## config.mk

```make
export PLATFORM = ihp-sg13g2
export DESIGN_NAME = phase_sequencer
export DESIGN_NICKNAME = d
export VERILOG_FILES = /design/src/rtl/phase_sequencer.sv
export SDC_FILE = /design/constraint.sdc
export NUM_CORES = 1
export LEC_CHECK = 0
export ABC_AREA = 1
export BUFFER_PORTS_ARGS = -buffer_cell sg13g2_buf_4
export CAP_MARGIN = 15
export CELL_PAD_IN_SITES_DETAIL_PLACEMENT = 0
export CELL_PAD_IN_SITES_GLOBAL_PLACEMENT = 2
export CORE_MARGIN = 20
export CORE_UTILIZATION = 36
export DETAILED_ROUTE_END_ITERATION = 8
export GPL_TIMING_DRIVEN = 1
export PLACE_DENSITY = 0.95
export SLEW_MARGIN = 10
export SYNTH_ARGS = -nofsm -noshare
export SYNTH_HDL_FRONTEND = slang
export SYNTH_SLANG_ARGS = --single-unit
```

## constraint.sdc

```tcl
create_clock -name clk -period 2.2 [get_ports clk]
set_input_delay 0.22 -clock clk [delete_from_list [all_inputs] [get_ports clk]]
set_output_delay 0.22 -clock clk [all_outputs]
set_load 0.005 [all_outputs]
```

## src/rtl/phase_sequencer.sv

```systemverilog
// Multicycle phase sequencer: one-hot fetch..writeback phases with stalls,
// start/halt control, stuck-stall watchdog and cycle/instret counters.
module phase_sequencer #(
    parameter int CNT_W     = 64,
    parameter int WDT_LIMIT = 255
) (
    input  logic             clk,
    input  logic             rst,
    input  logic             start,
    input  logic             halt_req,
    input  logic             stall_fetch,
    input  logic             stall_decode,
    input  logic             stall_execute,
    input  logic             stall_memoryaccess,
    input  logic             stall_writeback,
    output logic             phase_fetch,
    output logic             phase_decode,
    output logic             phase_execute,
    output logic             phase_memoryaccess,
    output logic             phase_writeback,
    output logic             busy,
    output logic             halted,
    output logic             timeout,
    output logic [CNT_W-1:0] cycle_count,
    output logic [CNT_W-1:0] instret
);

    localparam int WDT_W = $clog2(WDT_LIMIT + 1);
    localparam logic [WDT_W-1:0] WDT_LAST = WDT_W'(WDT_LIMIT - 1);

    typedef enum logic [2:0] {
        IDLE,
        FETCH,
        DECODE,
        EXECUTE,
        MEMACC,
        WB,
        HALT
    } state_t;

    state_t           state;
    state_t           state_nxt;
    logic [WDT_W-1:0] wdt;
    logic             halt_pend;
    logic             stall_cur;
    logic             trip;
    logic             retire;

    assign phase_fetch        = (state == FETCH);
    assign phase_decode       = (state == DECODE);
    assign phase_execute      = (state == EXECUTE);
    assign phase_memoryaccess = (state == MEMACC);
    assign phase_writeback    = (state == WB);
    assign halted             = (state == HALT);
    assign busy = phase_fetch | phase_decode | phase_execute
                | phase_memoryaccess | phase_writeback;

    // Only the stall of the phase currently active matters.
    always_comb begin
        stall_cur = 1'b0;
        unique case (state)
            FETCH:   stall_cur = stall_fetch;
            DECODE:  stall_cur = stall_decode;
            EXECUTE: stall_cur = stall_execute;
            MEMACC:  stall_cur = stall_memoryaccess;
            WB:      stall_cur = stall_writeback;
            default: stall_cur = 1'b0;
        endcase
    end

    always_comb begin
        state_nxt = state;
        trip      = 1'b0;
        retire    = 1'b0;
        unique case (state)
            IDLE, HALT: begin
                if (start) state_nxt = FETCH;
            end
            FETCH, DECODE, EXECUTE, MEMACC, WB: begin
                if (stall_cur) begin
                    // Trip at the end of the WDT_LIMIT-th stalled cycle.
                    if (wdt >= WDT_LAST) begin
                        state_nxt = HALT;
                        trip      = 1'b1;
                    end
                end else begin
                    unique case (state)
                        FETCH:   state_nxt = DECODE;
                        DECODE:  state_nxt = EXECUTE;
                        EXECUTE: state_nxt = MEMACC;
                        MEMACC:  state_nxt = WB;
                        default: begin
                            retire    = 1'b1;
                            state_nxt = (halt_pend || halt_req) ? HALT : FETCH;
                        end
                    endcase
                end
            end
            default: state_nxt = IDLE;
        endcase
    end

    always_ff @(posedge clk) begin
        if (rst) begin
            state       <= IDLE;
            wdt         <= '0;
            halt_pend   <= 1'b0;
            timeout     <= 1'b0;
            cycle_count <= '0;
            instret     <= '0;
        end else begin
            state <= state_nxt;
            if (state_nxt != state) begin
                wdt <= '0;
            end else if (busy && stall_cur) begin
                wdt <= wdt + WDT_W'(1);
            end
            if (state_nxt == HALT) begin
                halt_pend <= 1'b0;
            end else if (busy && halt_req) begin
                halt_pend <= 1'b1;
            end
            if (trip) begin
                timeout <= 1'b1;
            end else if (state == HALT && start) begin
                timeout <= 1'b0;
            end
            if (busy) cycle_count <= cycle_count + CNT_W'(1);
            if (retire) instret <= instret + CNT_W'(1);
        end
    end

endmodule

```

==> results of run 1 <==
flip-flops by register name, indices dropped and copies added (netlist names):
signal,flops
timeout,1
state,3
cycle_count,64
wdt,8
instret,64
halt_pend,1
worst reg2reg max path, delay by kind of cell, from the launching register on:
kind | cells | stage delay [ns]
simple gates | 17 | 1.65
buf+inv | 1 | 0.11
flops | 1 | 0.20
what timing repair did:
action | CTS | global route
endpoints found under the setup margin | 1 | 29
endpoints found under the hold margin | 0 | 0
resized for setup | 0 | 40
setup buffers | 1 | 45
pin swaps | 0 | 30
cells by family after synthesis:
group / Yosys count / share of synthesized area (%)
other cells: 1 / 0.0540
flops: 141 / 51.4
compound gates: 98 / 6.79
buf+inv: 169 / 7.36
simple gates: 511 / 32.3
xor+xnor: 19 / 2.05
cells in the final DEF (no fill, tap or decap), drive strengths merged:
| cell | synthesis | routed |
|---|---|---|
| a21oi | 63 | 63 |
| a221oi | 4 | 4 |
| a22oi | 1 | 1 |
| and2 | 5 | 5 |
| and3 | 8 | 8 |
| and4 | 1 | 1 |
| buf | 24 | 292 |
| dfrbpq | 141 | 141 |
| inv | 145 | 158 |
| nand2 | 146 | 146 |
| nand2b | 3 | 3 |
| nand3 | 35 | 35 |
| nand3b | 5 | 5 |
| nand4 | 19 | 19 |
| nor2 | 151 | 151 |
| nor2b | 17 | 17 |
| nor3 | 108 | 108 |
| nor4 | 12 | 12 |
| o21ai | 30 | 30 |
| or4 | 1 | 1 |
| tiehi | 1 | 141 |
| xnor2 | 17 | 17 |
| xor2 | 2 | 2 |
metal layers:
metal / GRT usage, % / vias to the layer above / routed length, um
Metal1: - / 3840 / -
Metal4: 0 / 0 / 326
Metal5: 0 / - / 0
Metal3: 11.6 / 56 / 13100
Metal2: 17.3 / 2942 / 15800
final cells by class:
| cell class | instances | area, um^2 |
|---|---|---|
| clock buffers | 49 | 1500 |
| clock inverters | 13 | 70.8 |
| fillers | 2191 | 17600 |
| inverters | 145 | 815 |
| multi-input cells | 628 | 5670 |
| flip-flops and latches | 141 | 6920 |
| tie cells | 141 | 1020 |
| repair buffers | 243 | 2830 |
metrics by stage:
stage	instances	setup WS [ns]
3_5_place_dp	1252	-0.00732
6_report	1360	0.113
3_3_place_gp	1252	0.0883
4_1_cts	1315	0.0228
2_1_floorplan	1079	0.277
5_1_grt	1360	-0.0789
worst max-delay path by stage:
| stage | slack [ns] | end | start |
|---|---|---|---|
| after detailed placement | -0.007 | cycle_count[31] | cycle_count[1] |
| final | 0.11 | cycle_count[31] | cycle_count[1] |
| after CTS | 0.02 | cycle_count[42] | cycle_count[1] |
| after global routing | -0.08 | instret[31] | state[1] |
| after floorplan | 0.28 | instret[30] | state[2] |
| after global placement | 0.09 | cycle_count[42] | cycle_count[1] |
power groups by stage:
stage               clock, mW  combinational [mW]  sequential, mW
detailed placement          0               0.634            3.62
global placement            0               0.642            3.61
global route             3.30               0.761            3.59
CTS                      3.17               0.638            3.59
floorplan                   0               0.396            3.61
finish                   3.11               0.675            3.59
==> results.md, run 1 <==
- Tap Count: 0
- Fin util: 51.7%
- Pwr/cell area: 392 mW/mm^2
- Crit path depth: 18
- Dominant register cell in the synthesized netlist: dfrbpq_1
- Core area: 0.0365 mm^2
- Final Power: 7.38 mW
- Clock sink total: 141
- Setup slack, reg-to-reg: 0.11 ns
- Clk Latency, worst-skew pair: 0.37 ns
- Top post-synthesis cells by area: dfrbpq_1 (51%), nor2_1 (7.6%), nand2_1 (7.2%)
- First-pass GRT wire length: 45.1 mm
- H-tree levels: 5
- Design area: 0.0188 mm^2
- Hold path depth: 3
- Top cells by count, synth: dfrbpq_1 (141), nor2_1 (140), inv_1 (139)
- Clock Power Share: 42.2%
- Sw power: 1.42 mW
- N_diodes: 0
- Syn avg cell area: 14.3 um^2
- Failing checks: fanout limit
- Maxcap violations: 0
- Max Clock Skew: 0.00818 ns
- Clock root buffer: buf_8
- P_int: 5.96 mW
- Critical path fanouts, max: 4
- Pins Over Slew Limit: 0
- Worst Path Class, Setup: register to register
- Die Area: 0.0544 mm^2
- Worst EP arrival: 2.32 ns
- Via count: 6838
- Mapped Area: 0.0134 mm^2
- CP Capture Type: register
- Worst Setup Start Kind: register
- Post-route DRC violation count: 0
- Worst r2r dst: cycle_count[31]
- Vias per cell: 5.03
- Min cycle time layout: 2.09 ns
- Sequential fraction of the synthesis area: 51.4%
- HP Class: primary input to register
- R2R Path Start: cycle_count[1]
- Row count: 50
- Yosys warnings: 1
- Setup TNS: 0 ns
- RSZ-0062 raised after global routing: yes
- Ratio of cells with drive above 1 in the final layout: 20.1%
- Die Ht: 233 um
- CTS tree: done
- CTS Buf Count: 49
- Largest net degree at the start of global routing: 17
- Leak: 1200 nW
- Worst IR Drop VDD: 11000 uV
- Vias in the first global route: 6907
- Placer's final routability congestion estimate: 0.520
- Final worst-path cycle share: 94.8%
- Worst path max stage delay: 0.20 ns
- Worst hold endpoint: halt_pend
- Nets: 1358
- Fmax: 479 MHz
- Final WL: 29.2 mm
- Hold Violations, Final: 0
- CP cell instances: nand3_1 > nor2b_1 > nand4_1 > nor4_1 > nand2_1 > nor2b_2 > nand2_2 > nor2b_2 > nand2_2 > nor2_2 > nand2_2 > nor2_2 > and3_1 > nand3_1 > buf_4 > nor2b_2 > nor2_1 > nor3_2
- Antenna violations before repair: 0
- Seq pwr share: 48.7%
- Hold path startpoint: halt_req
- Switching Share: 19.2%
- CTS Hold Bufs: 0
- Initial Util: 36.8%
- Dpl cell area: 0.0168 mm^2
- Total grt overflow: 0
- Delay-heaviest family, CP: simple AND/OR/NAND/NOR gates
- GRT Overall Usage: 7.08%
- Top-count cell post-synth: dfrbpq_1
- Data required time of the worst path: 2.44 ns
- Die Span X: 233 um
- Area Growth Syn to Fin: 40.2%
- Hold slack: 0.0558 ns
- Comb power frac: 9.1%
- # IOs: 145
- Pins over their fanout limit: 1
- Worst Tran Pin Value: 0.322 ns
- 1st-iter DRT viols: 230
- TritonRoute pass-1 iters: 4
- Slew HR: 87.2%
- Yosys cell types: 31
- Buffers on Ports: 144
- Drt wl/cell: 21.5 um
- Slowest-stage cell, CP: dfrbpq_2
- Outcome: finished, violations left
- #FFs+latches synth: 141
- Clock Path Buffers: 3
- Leading area contributor after synthesis: dfrbpq_1
- Antenna Violating Nets Remaining: 0
- Final HPWL from detailed placement: 22.8 mm
- Share of the synthesized area in the top cell type: 51.4%
- # setup viols final: 0
- Worst Reg2Reg Path Length in Cells: 18
- Buffers & Inverters on Critical Path: 1
- Clk slew on worst S/H paths: 0.03 ns
- Cells after Synth: 939
Note: power is estimated with default switching activity, not from simulation.
==> run 2: changes to the inputs <==
- ABC_CLOCK_PERIOD_IN_PS: default -> 2200
- BUFFER_PORTS_ARGS: -buffer_cell sg13g2_buf_4 -> default
- CORE_UTILIZATION: 36 -> 39
- DONT_BUFFER_PORTS: default -> 1
- PLACE_DENSITY: 0.95 -> 0.93
- RECOVER_POWER: default -> 25
==> run 2 against run 1 <==
  * Critical endpoint is now cycle_count[9]
  * Register-to-register slack better by 0.06 ns
  * The run still ends with fanout limit unresolved
  * Sequential cell count unchanged
  * Hold slack lost 0.030 ns
  * First-iteration DRC count increased by 7.0%
  * Wire length decreased by 1.7%
  * Maximum frequency grew 2.9%
==> results.md, run 2 (same netlist as run 1, synthesis figures left out) <==
- Outcome: finished, violations left
- Failing checks: fanout limit
- Area Growth Syn to Fin: 25.2%
- Worst Tran Pin Value: 0.313 ns
- Clock Path Buffers: 3
- Buffers on Ports: 0
- Critical path fanouts, max: 3
- Min cycle time layout: 2.03 ns
- Metal4 wire length: 402 um
- Most used cell, CP: buf_1
- Leak: 1110 nW
- Clk Latency, worst-skew pair: 0.37 ns
- Final WL: 28.7 mm
- Placer's final routability congestion estimate: 0.515
- Clk slew on worst S/H paths: 0.03 ns
- N_diodes: 0
- Delay-heaviest family, CP: buffers and inverters
- Routed length on Metal2: 15.6 mm
- Metal3 routed WL: 12.7 mm
- Dpl cell area: 0.0146 mm^2
- Nets: 1224
- Worst Path Class, Setup: register to register
- Row count: 48
- Worst Reg2Reg Path Length in Cells: 18
- Slowest-stage cell, CP: dlygate4sd3_1
- CP cell instances: nand3_1 > nor2b_1 > nand4_1 > nor4_2 > nand2_2 > buf_1 > buf_1 > buf_1 > buf_1 > buf_1 > buf_1 > buf_1 > buf_1 > buf_1 > buf_1 > inv_1 > nor3_1 > dlygate4sd3_1
- CTS tree: done
- Clock sink total: 141
- GRT Overall Usage: 7.28%
- Most frequent cells in the layout: inv_1 (150), tiehi (141), dfrbpq_1 (137)
- Commonest non-fill, non-tap cell in the layout: inv_1
- Post-Layout Cell Count: 1226
- R2R Path Start: cycle_count[2]
- Buffers & Inverters on Critical Path: 12
- Worst IR Drop VDD: 6310 uV
- Max Clock Skew: 0.00782 ns
- First-pass GRT wire length: 43.0 mm
- Slew HR: 87.5%
- Pwr/cell area: 433 mW/mm^2
- Final worst-path cycle share: 92.2%
- Hold path startpoint: rst
- Worst Setup Start Kind: register
- Pins over their fanout limit: 1
- Antenna Violating Nets Remaining: 0
- Initial Util: 40.0%
- Ratio of cells with drive above 1 in the final layout: 8.89%
- Worst hold endpoint: instret[63]
- Placed Instances: 1105
- CTS Buf Count: 49
- Tap Count: 0
- # setup viols final: 0
- HP Class: primary input to register
- Vias in the first global route: 6412
- 1st-iter DRT viols: 246
- Top layer in use: Metal4
- H-tree levels: 5
- Worst path max stage delay: 0.38 ns
- Core area: 0.0336 mm^2
- Design area: 0.0168 mm^2
- Clock root buffer: buf_8
- Final HPWL from detailed placement: 21.2 mm
- Pins Over Slew Limit: 0
- Die Ht: 226 um
- Worst EP arrival: 2.27 ns
- Die Span X: 226 um
- Maxcap violations: 0
- Regs by FF count: cycle_count: 64 flops, instret: 64 flops, wdt: 8 flops
- Final Power: 7.28 mW
- Drt wl/cell: 23.4 um
- Data required time of the worst path: 2.45 ns
- Largest net degree at the start of global routing: 71
- Setup slack, reg-to-reg: 0.17 ns
- Fmax: 493 MHz
- Vias per cell: 5.27
- CP Capture Type: register
- Total grt overflow: 0
- Post-route DRC violation count: 0
- Die Area: 0.0509 mm^2
- Worst r2r dst: cycle_count[9]
- TritonRoute pass-1 iters: 4
- # IOs: 145
- Hold Violations, Final: 0
- Hold path depth: 3
- Via count: 6465
- Antenna violations before repair: 0
[run 2: area by class of cell]
cell class              count  area, um^2
tie cells                 141        1020
repair buffers            109         882
fillers                  2029       16800
clock buffers              49        1500
flip-flops and latches    141        6910
multi-input cells         628        5610
clock inverters            13        70.8
inverters                 145         811
[run 2: worst max path at each step]
| stage | slack, ns | end | from | cells past startpoint |
|---|---|---|---|---|
| final | 0.17 | cycle_count[9] | cycle_count[2] | 18 |
| after global routing | -0.02 | cycle_count[32] | cycle_count[2] | 18 |
| after CTS | 0.0002 | cycle_count[31] | cycle_count[2] | 17 |
| after detailed placement | 0.03 | cycle_count[31] | cycle_count[2] | 17 |
| after global placement | 0.05 | cycle_count[32] | cycle_count[2] | 17 |
| after floorplan | 0.28 | instret[30] | state[2] | 22 |
[run 2: per-layer routing]
layer	vias up	global-route usage [%]
Metal1	3578	-
Metal2	2825	18.1
Metal3	62	11.8
Metal4	0	0
Metal5	-	0
[run 2: stage by stage]
stage / setup slack (ns) / setup TNS, ns / util, % / hold WS, ns
3_3_place_gp: 0.0474 / 0 / 43.5 / 0.282
5_1_grt: -0.0213 / -0.0778 / 50.0 / 0.0229
6_report: 0.171 / 0 / 50.0 / 0.0260
2_1_floorplan: 0.277 / 0 / - / 0.271
4_1_cts: 0.000230 / 0 / 48.6 / 0.0106
3_5_place_dp: 0.0310 / 0 / 43.5 / 0.291
[run 2: what timing repair did]
action	in CTS	in global routing
hold endpoints to repair	70	1
setup endpoints to repair	0	25
gates resized for setup	0	20
hold buffers	7	1
setup buffers	0	34
[run 2: where the power goes]
| group | switching, mW | internal [mW] | total [mW] |
|---|---|---|---|
| sequential | 0.0334 | 3.55 | 3.59 |
| combinational | 0.417 | 0.174 | 0.591 |
| clock | 0.936 | 2.17 | 3.11 |
[run 2: worst min-delay path, delay by kind of cell]
family,cells,cell delay (ns)
compound gates,2,0.08
buf+inv,1,0.06
==> run 3: changes to the inputs <==
- ABC_CLOCK_PERIOD_IN_PS: 2200 -> 1840
- CORE_UTILIZATION: 39 -> 36
- PLACE_DENSITY: 0.93 -> default
- PLACE_DENSITY_LB_ADDON: default -> 0.1
- clock period: 2.2 -> 1.84 ns (I/O delays scaled with it)
==> run 3 against run 2 <==
  * The run ends with fanout limit, setup timing unresolved
  * Cell area increased by 11%
  * Sequential power increased by 19%
  * Non-clock buffer count increased by 175
  * First-iteration DRC count increased by 10%
  * Maximum frequency increased by 6.9%
  * Hold slack got worse by 0.015 ns
  * Critical path type unchanged
  * Critical endpoint is now cycle_count[32]
  * Largest cell class unchanged
  * Largest power group unchanged
==> results.md, run 3 (same netlist as run 1, synthesis figures left out) <==
- Max Clock Skew: 0.00880 ns
- RSZ-0062 raised after global routing: yes
- Setup WS pre-CTS: -0.202 ns
- Vias in the first global route: 7218
- Failing checks: fanout limit, setup timing
- GRT Overall Usage: 7.57%
- Final worst-path cycle share: 103%
- Antenna Violating Nets Remaining: 0
- # setup viols final: 12
- Area Growth Syn to Fin: 39.2%
- CP Capture Type: register
- CTS Buf Count: 49
- Row count: 50
- Commonest non-fill, non-tap cell in the layout: buf_1
- 1st-iter DRT viols: 271
- Tap Count: 0
- Worst IR Drop VDD: 11500 uV
- Fmax: 527 MHz
- Worst EP arrival: 2.14 ns
- Total grt overflow: 0
- Buffers & Inverters on Critical Path: 3
- Worst hold endpoint: instret[63]
- Hold Violations, Final: 0
- Antenna violations before repair: 0
- Final Power: 8.93 mW
- Slew HR: 88.3%
- Hold slack: 0.0109 ns
- Post-route DRC violation count: 0
- Most frequent cells in the layout: buf_1 (229), tiehi (141), dfrbpq_1 (135)
- Outcome: finished, violations left
- Most used cell, CP: nand2_2
- Design area: 0.0187 mm^2
- Worst Setup Start Kind: register
- Leak: 1170 nW
- CTS tree: done
- First-pass GRT wire length: 47.9 mm
- HP Class: primary input to register
- N_diodes: 0
- # IOs: 145
- Regs by FF count: cycle_count: 64 flops, instret: 64 flops, wdt: 8 flops
- CP cell instances: nand3_1 > nor2b_1 > nand4_1 > buf_1 > nor4_2 > nand2_2 > nor2b_2 > nand2_2 > nor2b_2 > nand2_2 > nor2_2 > nand2_2 > nor2_2 > and3_1 > nand3_1 > buf_4 > buf_2 > nor3_2 > nor3_1
- Final HPWL from detailed placement: 22.5 mm
- Slowest-stage cell, CP: dfrbpq_1
- Delay-heaviest family, CP: simple AND/OR/NAND/NOR gates
- Dpl cell area: 0.0155 mm^2
- Final WL: 30.8 mm
- Slack of the critical path: -0.0578 ns
- Nets: 1399
- Clock root buffer: buf_8
- Core area: 0.0365 mm^2
- Pins over their fanout limit: 2
- Min cycle time layout: 1.90 ns
- Critical path fanouts, max: 5
- Clock sink total: 141
- Setup slack, reg-to-reg: -0.06 ns
- Die Area: 0.0544 mm^2
- Worst r2r dst: cycle_count[32]
- Data required time of the worst path: 2.09 ns
- Setup TNS: -0.321 ns
- TritonRoute pass-1 iters: 4
- Largest net degree at the start of global routing: 105
- Clk slew on worst S/H paths: 0.03 ns
- Clock Path Buffers: 3
- Worst Path Class, Setup: register to register
- Maxcap violations: 0
- Die Ht: 233 um
- Hold path depth: 3
- Worst Tran Pin Value: 0.294 ns
- Placer's final routability congestion estimate: 0.519
- H-tree levels: 5
- R2R Path Start: cycle_count[0]
- Buffers on Ports: 0
- Vias per cell: 4.98
- Worst path max stage delay: 0.18 ns
- Initial Util: 36.8%
- Die Span X: 233 um
- Hold path startpoint: rst
- Clk Latency, worst-skew pair: 0.37 ns
- Ratio of cells with drive above 1 in the final layout: 18.1%
- Drt wl/cell: 22.0 um
- Worst Reg2Reg Path Length in Cells: 19
- Pwr/cell area: 478 mW/mm^2
- Via count: 6977
- Pins Over Slew Limit: 0
## run 3: worst max-delay path by stage
stage                     from              end  slack, ns  depth (start not counted)
2_1_floorplan         state[1]      instret[30]      -0.05                         23
3_3_place_gp   cycle_count[14]  cycle_count[59]      -0.18                         18
3_5_place_dp   cycle_count[14]  cycle_count[59]      -0.20                         18
4_1_cts             instret[3]      instret[50]      -0.09                         15
5_1_grt         cycle_count[0]  cycle_count[32]      -0.26                         19
6_report        cycle_count[0]  cycle_count[32]      -0.06                         19
## run 3: layout make-up
class / instances / area, um^2
Multi-Input combinational cell: 628 / 5970
Fill cell: 2245 / 17800
Tie cell: 141 / 1020
Inverter: 145 / 853
Clock inverter: 13 / 70.8
Timing Repair Buffer: 284 / 2360
Sequential cell: 141 / 6920
Clock buffer: 49 / 1500
## run 3: repair_timing
item | CTS | global route
hold endpoints to repair | 102 | 82
pin swaps | 15 | 38
endpoints found under the setup margin | 41 | 115
resized for setup | 55 | 110
hold buffers | 16 | 3
setup buffers | 101 | 36
## run 3: worst register-to-register path: stages (launching register included)
cell,delay (ns)
dfrbpq_1,0.18
nand3_1,0.11
nor2b_1,0.11
nand4_1,0.15
buf_1,0.11
nor4_2,0.10
nand2_2,0.07
nor2b_2,0.07
nand2_2,0.07
nor2b_2,0.07
nand2_2,0.06
nor2_2,0.07
nand2_2,0.06
nor2_2,0.06
and3_1,0.13
nand3_1,0.08
buf_4,0.10
buf_2,0.07
nor3_2,0.06
nor3_1,0.05
## run 3: metal layers
metal / track usage (%) / wire length, um / vias to the layer above / part of all wire [%]
Metal1: - / - / 3952 / -
Metal2: 19.7 / 17500 / 2962 / 57
Metal3: 11.5 / 12900 / 63 / 42
Metal4: 0 / 362 / 0 / 1.2
Metal5: 0 / 0 / - / 0
## run 3: power by group
part | internal (mW) | switching, mW
Clock | 2.60 | 1.11
Sequential | 4.25 | 0.0347
Combinational | 0.369 | 0.573
## run 3: per-stage QoR
stage	utilization, %	cells
6_report	51.3	1401
5_1_grt	51.3	1401
3_5_place_dp	42.6	1226
4_1_cts	50.2	1403
3_3_place_gp	42.6	1226
2_1_floorplan	-	1079
